**src/rtl/sync_fifo_param.sv**
```systemverilog
// sync_fifo_param: parametrised single-clock FIFO with sticky overflow/underflow flags.
// Define SYNC_FIFO_FWFT_EN for first-word-fall-through reads; the default is registered reads.
module sync_fifo_param #(
  parameter int DATA_WIDTH = 8,
  parameter int DEPTH      = 64,
  parameter int AF_THRESH  = DEPTH - 4,
  parameter int AE_THRESH  = 4
) (
  input  logic                    clk,
  input  logic                    rst_n,
  input  logic                    wr_en,
  input  logic [DATA_WIDTH-1:0]   wr_data,
  input  logic                    rd_en,
  output logic [DATA_WIDTH-1:0]   rd_data,
  output logic                    rd_valid,
  output logic                    empty,
  output logic                    full,
  output logic                    almost_empty,
  output logic                    almost_full,
  output logic [$clog2(DEPTH):0]  count,
  output logic                    overflow,
  output logic                    underflow,
  input  logic                    err_clr
);
  localparam int AW = $clog2(DEPTH);
  localparam int CW = AW + 1;
  logic [DATA_WIDTH-1:0] mem [DEPTH];
  logic [AW-1:0] wr_ptr, rd_ptr;
  logic wr_acc, rd_acc;
  assign wr_acc       = wr_en & ~full;
  assign rd_acc       = rd_en & ~empty;
  assign empty        = count == '0;
  assign full         = count == CW'(DEPTH);
  assign almost_empty = count <= CW'(AE_THRESH);
  assign almost_full  = count >= CW'(AF_THRESH);
  always_ff @(posedge clk)
    if (wr_acc) mem[wr_ptr] <= wr_data;
  // DEPTH is a power of two, so pointers wrap by natural overflow
  always_ff @(posedge clk or negedge rst_n)
    if (!rst_n) begin
      wr_ptr    <= '0;
      rd_ptr    <= '0;
      count     <= '0;
      overflow  <= 1'b0;
      underflow <= 1'b0;
    end else begin
      wr_ptr    <= wr_ptr + AW'(wr_acc);
      rd_ptr    <= rd_ptr + AW'(rd_acc);
      count     <= (wr_acc & ~rd_acc) ? count + CW'(1) : (rd_acc & ~wr_acc) ? count - CW'(1) : count;
      overflow  <= ~err_clr & (overflow | (wr_en & full));
      underflow <= ~err_clr & (underflow | (rd_en & empty));
    end
`ifdef SYNC_FIFO_FWFT_EN
  assign rd_data  = mem[rd_ptr];
  assign rd_valid = ~empty;
`else
  always_ff @(posedge clk or negedge rst_n)
    if (!rst_n) begin
      rd_data  <= '0;
      rd_valid <= 1'b0;
    end else begin
      rd_valid <= rd_acc;
      if (rd_acc) rd_data <= mem[rd_ptr];
    end
`endif
endmodule

```
**config.mk**
```make
export PLATFORM = ihp-sg13g2
export DESIGN_NAME = sync_fifo_param
export DESIGN_NICKNAME = d
export VERILOG_FILES = /design/src/rtl/sync_fifo_param.sv
export SDC_FILE = /design/constraint.sdc
export NUM_CORES = 1
export LEC_CHECK = 0
export ABC_CLOCK_PERIOD_IN_PS = 2500
export BUFFER_PORTS_ARGS = -buffer_cell sg13g2_buf_2
export CORE_MARGIN = 20
export CORE_UTILIZATION = 45
export DETAILED_ROUTE_END_ITERATION = 6
export GPL_ROUTABILITY_DRIVEN = 0
export SYNTH_ARGS = -nofsm -noshare
export SYNTH_HDL_FRONTEND = slang
export SYNTH_SLANG_ARGS = --single-unit
```
**constraint.sdc**
```tcl
create_clock -name clk -period 2.5 [get_ports clk]
set_input_delay 0.375 -clock clk [delete_from_list [all_inputs] [get_ports clk]]
set_output_delay 0.375 -clock clk [all_outputs]
set_load 0.05 [all_outputs]
```
==> results.sh, run 1 <==
export IMPL_slew_headroom=0.740
export IMPL_fin_total_pwr_uw=32700
export IMPL_hold_viol=0
export IMPL_worst_ir_drop_vdd_mv=24.4
export IMPL_report_final_setup_viol=0
export IMPL_syn_mean_instance_area_um2=25.9
export IMPL_grtUsageTotal=0.0887
export IMPL_fin_worst_hold_slack_ns=0.170
export IMPL_drt_wirelength_per_cell_um=36.4
export IMPL_worst_ep_arrival_time_ns=2.39
export IMPL_syn_cell_area_um2=46900
export IMPL_grt_setup_unrepaired="no"
export IMPL_timing_hold_worst_class="primary input to flip-flop"
export IMPL_floorplan_rows=84
export IMPL_timing_worst_slew_pin_value_ns=0.653
export IMPL_startpoint_type_of_the_worst_setup_path="flip-flop"
export IMPL_layout_utilization=0.533
export IMPL_period_utilisation_layout=0.871
export IMPL_final_setup_skew_ns=0.0217
export IMPL_fin_crit_ns=2.18
export IMPL_cpMaxStageDelayCell="nand3_1"
export IMPL_preCtsSetupSlack_ns=0.348
export IMPL_power_switching_fraction=0.218
export IMPL_setup_worst_path_class="flip-flop to flip-flop"
export IMPL_worstSkewPairLatency_ns=0.35
export IMPL_well_tap_count=0
export IMPL_path_common_cell="nand3_1"
export IMPL_cts_repair_resize_count=0
export IMPL_die_area_um2=132000
export IMPL_crit_fanout=8
export IMPL_critPathCaptureType="flip-flop"
export IMPL_remaining_drc_errors=0
export IMPL_port_buffers=34
export IMPL_cts_root_to_sink_buffers=3
export IMPL_grt_start_max_net_pins=17
export IMPL_io_pins=35
export IMPL_drive_above_1_share=0.0706
export IMPL_comb_power_share=0.239
export IMPL_layout_cells_most_common_list="579 x mux2_1, 542 x dfrbpq_1, 512 x tiehi"
export IMPL_pwr_share_seq=0.507
export IMPL_total_routed_wirelength_um=89200
export IMPL_fmax_ghz=0.459
export IMPL_worstPathCellList="nor3_2, nand3_1, and3_1, nand3_1, buf_1, nor2_1, mux2_1"
export IMPL_area_delta_synth_final_pct=16.3
export IMPL_ff2ff_setup_slack_ns=0.32
export IMPL_fp_dieW_um=363
export IMPL_numCtsBuffers=85
export IMPL_vias_per_cell=6.12
export IMPL_worst_slack_ns=0.323
export IMPL_hpwl_um=66200
export IMPL_layout_commonest_cell="mux2_1"
export IMPL_grt_pass1_vias=16500
export IMPL_grt_first_pass_wirelength_um=132000
export IMPL_first_iter_violations=603
export IMPL_cellLeakagePower_uw=3.37
export IMPL_post_synth_num_cell_types=37
export IMPL_cts_hold_buffers_added=0
export IMPL_post_synth_inst_count=1810
export IMPL_filler_cell_count=5201
export IMPL_fanout_violations=1
export IMPL_power_share_clock=0.255
export IMPL_antenna_found_initial=0
export IMPL_yosysWarningCount=1
export IMPL_drv_cap=0
export IMPL_vias=15000
export IMPL_drt_pre_antenna_iters=5
export IMPL_clock_tree_from_tritoncts="done"
export IMPL_final_antenna_net_count=0
export IMPL_cp_data_required_time_ns=2.71
export IMPL_critical_path_n_buffers_inverters=1
export IMPL_slowest_delay_ns=0.42
export IMPL_die_y_um=363
export IMPL_cts_root_buf="buf_16"
export IMPL_cpLargestDelayFamily="simple AND/OR/NAND/NOR gates"
export IMPL_seq_area_frac_synth=0.566
export IMPL_final_net_count=2451
export IMPL_h_tree_depth=4
export IMPL_report_final_slew_viol_count=0
export IMPL_insertedDiodeCount=0
export IMPL_initial_core_util=0.458
export IMPL_postCtsSetupRepairBufs=0
export IMPL_p_switching_uw=7130
export IMPL_gr_total_overflow=0
export IMPL_synth_ff_latch_count=542
export IMPL_failed_checks="max-fanout violations"
export IMPL_internal_power_uw=25600
export IMPL_outcome="finished, violations left"
export IMPL_setup_total_negative_slack_ns=0
export IMPL_power_density_cell_area_nw_per_um2=599
export IMPL_design_core_area_um2=102000
export IMPL_clk_pin_slew_worst_paths_ns=0.02
export IMPL_clock_sink_count=542
## area by class of cell
class	instances	area, µm²	area share
clock buffer	97	4400	0.0806
clock inverter	1	7.26	0.000133
inverter	13	74.4	0.00136
multi-input combinational	1045	18000	0.329
sequential	542	26600	0.487
tie	512	3720	0.0681
timing repair buffer	239	1850	0.0339
## power groups by stage
stage | Combinational [µW] | Clock [µW] | Sequential (µW)
final | 7800 | 8320 | 16600
after global routing | 8330 | 8700 | 16800
after CTS | 7820 | 8390 | 16600
after detailed placement | 7760 | 0 | 16700
after global placement | 7710 | 0 | 16600
after floorplan | 6200 | 0 | 16300
## flip-flops by register name (all words and copies together), names as in the netlist
signal / cells
rd_data: 8
mem: 512
rd_ptr: 6
wr_ptr: 6
rd_valid: 1
overflow: 1
underflow: 1
count: 7
## path summary, 6_finish.rpt
| check | from | endpoint | cells after the start |
|---|---|---|---|
| worst max-delay path | count[4] | mem[53][4] | 7 |
| worst min-delay path | err_clr | underflow | 2 |
| worst max register to register | count[4] | mem[53][4] | 7 |
| worst min register to register | underflow | underflow | 2 |
| max in group asynchronous | rst_n | rd_data[3] | 3 |
| min in group asynchronous | rst_n | rd_data[4] | 1 |
## per-layer routing
metal   track usage  routed length (µm)  up-vias
Metal2        0.201               44400     6996
Metal4     0.000801                1310        2
Metal3        0.157               43500      185
Metal1            -                   -     7813
Metal5            0                   2        -
## logic make-up after synthesis
group / count (synthesis) / share of synthesized area
other: 1 / 0.000155
AOI/OAI and AO/OA: 73 / 0.0150
muxes: 689 / 0.313
buffers and inverters: 222 / 0.0508
DFF: 542 / 0.566
xor gates and xnor gates: 17 / 0.00526
and+or+nand+nor: 266 / 0.0494
## synthesized netlist by cell type
master / n / area share
a21oi_1: 24 / 0.0046
a221oi_1: 3 / 0.00093
a22oi_1: 15 / 0.0035
and2_1: 11 / 0.0021
and3_1: 1 / 0.00027
buf_1: 80 / 0.012
buf_16: 1 / 0.00097
buf_2: 67 / 0.013
buf_4: 40 / 0.012
buf_8: 21 / 0.011
dfrbpq_1: 542 / 0.57
inv_1: 11 / 0.0013
inv_2: 2 / 0.00031
mux2_1: 579 / 0.22
mux4_1: 110 / 0.089
nand2_1: 47 / 0.0073
nand2_2: 2 / 0.00046
nand2b_1: 19 / 0.0037
nand2b_2: 1 / 0.00031
nand3_1: 20 / 0.0039
nand3b_1: 2 / 0.00054
nand4_1: 13 / 0.0030
nor2_1: 81 / 0.013
nor2_2: 5 / 0.0012
nor2b_1: 18 / 0.0035
nor2b_2: 3 / 0.00081
nor3_1: 14 / 0.0027
nor3_2: 3 / 0.0010
nor4_1: 16 / 0.0037
o21ai_1: 31 / 0.0060
or2_1: 4 / 0.00077
or2_2: 1 / 0.00023
or3_1: 3 / 0.00081
or4_1: 2 / 0.00062
tiehi: 1 / 0.00015
xnor2_1: 15 / 0.0046
xor2_1: 2 / 0.00062
## through the flow
stage | cell area, µm² | cells
after global routing | 54600 | 2449
after global placement | 50200 | 2351
after floorplan | 50600 | 2321
final | 54600 | 2449
after detailed placement | 50200 | 2351
after CTS | 54600 | 2449
(Power assumes the default switching activity.)
==> inputs of run 2 (changes only) <==
--- a/config.mk
+++ b/config.mk
@@ -6,7 +6,7 @@
 export NUM_CORES = 1
 export LEC_CHECK = 0
 export ABC_CLOCK_PERIOD_IN_PS = 2500
-export BUFFER_PORTS_ARGS = -buffer_cell sg13g2_buf_2
+export BUFFER_PORTS_ARGS = -buffer_cell sg13g2_buf_4
 export CORE_MARGIN = 20
 export CORE_UTILIZATION = 45
 export DETAILED_ROUTE_END_ITERATION = 6
==> results.sh, run 2 (synthesis results as in run 1) <==
export IMPL_final_antenna_net_count=0
export IMPL_report_final_setup_viol=0
export IMPL_slew_headroom=0.702
export IMPL_gr_total_overflow=0
export IMPL_worst_ir_drop_vdd_mv=12.5
export IMPL_fp_dieW_um=363
export IMPL_final_net_count=2438
export IMPL_timing_worst_slew_pin_value_ns=0.746
export IMPL_layout_commonest_cell="mux2_1"
export IMPL_timing_hold_worst_class="primary input to flip-flop"
export IMPL_crit_fanout=8
export IMPL_hold_viol=0
export IMPL_fmax_ghz=0.468
export IMPL_power_density_cell_area_nw_per_um2=600
export IMPL_port_buffers=34
export IMPL_reg_largest_list="mem (512), rd_data (8), count (7)"
export IMPL_insertedDiodeCount=0
export IMPL_largest_register_ffs=512
export IMPL_layout_cells_non_filler=2436
export IMPL_cellLeakagePower_uw=3.37
export IMPL_period_utilisation_layout=0.854
export IMPL_cts_root_to_sink_buffers=3
export IMPL_worst_ep_arrival_time_ns=2.35
export IMPL_drt_pre_antenna_iters=4
export IMPL_hold_crit_depth=2
export IMPL_antenna_found_initial=0
export IMPL_drt_wirelength_per_cell_um=37.0
export IMPL_report_final_slew_viol_count=0
export IMPL_worst_slack_ns=0.365
export IMPL_r2r_cells=7
export IMPL_clk_pin_slew_worst_paths_ns=0.02
export IMPL_drv_cap=0
export IMPL_hpwl_um=66500
export IMPL_clock_sink_count=542
export IMPL_worstSkewPairLatency_ns=0.34
export IMPL_first_iter_violations=644
export IMPL_failed_checks="max-fanout violations"
export IMPL_grt_setup_unrepaired="no"
export IMPL_whs_endpoint="underflow"
export IMPL_vias_per_cell=6.14
export IMPL_setup_total_negative_slack_ns=0
export IMPL_floorplan_rows=84
export IMPL_critPathCaptureType="flip-flop"
export IMPL_startpoint_type_of_the_worst_setup_path="flip-flop"
export IMPL_preCtsSetupSlack_ns=0.391
export IMPL_design_core_area_um2=102000
export IMPL_die_area_um2=132000
export IMPL_fin_worst_hold_slack_ns=0.171
export IMPL_regToRegEndpoint="mem[31][6]"
export IMPL_drive_above_1_share=0.0731
export IMPL_well_tap_count=0
export IMPL_die_y_um=363
export IMPL_final_setup_skew_ns=0.0219
export IMPL_initial_core_util=0.458
export IMPL_cp_data_required_time_ns=2.71
export IMPL_grt_start_max_net_pins=17
export IMPL_io_pins=35
export IMPL_cts_root_buf="buf_16"
export IMPL_postCtsSetupRepairBufs=0
export IMPL_setup_worst_path_class="flip-flop to flip-flop"
export IMPL_grt_first_pass_wirelength_um=133000
export IMPL_r2r_start="count[0]"
export IMPL_min_delay_start="err_clr"
export IMPL_h_tree_depth=4
export IMPL_fin_total_pwr_uw=32800
export IMPL_numCtsBuffers=85
export IMPL_remaining_drc_errors=0
export IMPL_numPlacedInstances=2338
export IMPL_vias=15000
export IMPL_area_delta_synth_final_pct=16.6
export IMPL_grt_pass1_vias=16500
export IMPL_outcome="finished, violations left"
export IMPL_grtUsageTotal=0.0894
export IMPL_fin_crit_ns=2.14
export IMPL_clock_tree_from_tritoncts="done"
export IMPL_total_routed_wirelength_um=90200
export IMPL_largest_register="mem"
export IMPL_cts_repair_resize_count=0
export IMPL_ff2ff_setup_slack_ns=0.36
export IMPL_cts_hold_buffers_added=0
export IMPL_fanout_violations=1
export IMPL_layout_cells_most_common_list="579 x mux2_1, 542 x dfrbpq_1, 512 x tiehi"
[run 2: worst max path at each step]
stage             start         end
2_1_floorplan  count[0]  mem[55][0]
3_3_place_gp   count[3]  mem[59][1]
3_5_place_dp   count[3]  mem[59][1]
4_1_cts        count[4]  mem[59][7]
5_1_grt        count[4]  mem[23][1]
6_report       count[0]  mem[31][6]
[run 2: layout make-up]
cell class | instances | area, µm²
clock inverters | 1 | 7.26
clock buffers | 97 | 4400
multi-input cells | 1045 | 18000
flip-flops and latches | 542 | 26600
inverters | 13 | 74.4
fillers | 5191 | 47700
repair buffers | 226 | 1970
tie cells | 512 | 3720
[run 2: power by group]
part           internal, µW  total [µW]  switching [µW]
sequential            15500       16600            1090
clock                  5630        8350            2720
combinational          4500        7880            3370
total                 25600       32800            7180
[run 2: per-layer routing]
layer	global-route usage	wire length (µm)	share of wire	up-vias
Metal5	0	0	0	-
Metal4	0.00208	1960	0.022	0
Metal3	0.160	44200	0.49	211
Metal2	0.199	44000	0.49	6986
Metal1	-	-	-	7771
[run 2: worst max-delay path, cell delays in order, from the launching register on]
cell,delay [ns]
dfrbpq_1,0.28
nor3_2,0.10
nand3_1,0.15
nand4_1,0.36
or2_2,0.33
buf_1,0.21
nor2_2,0.34
mux2_1,0.24
[run 2: stage by stage]
stage,area (µm²),util
floorplan,50600,-
global placement,50300,0.491
detailed placement,50300,0.491
CTS,54700,0.534
global route,54700,0.534
finish,54700,0.534
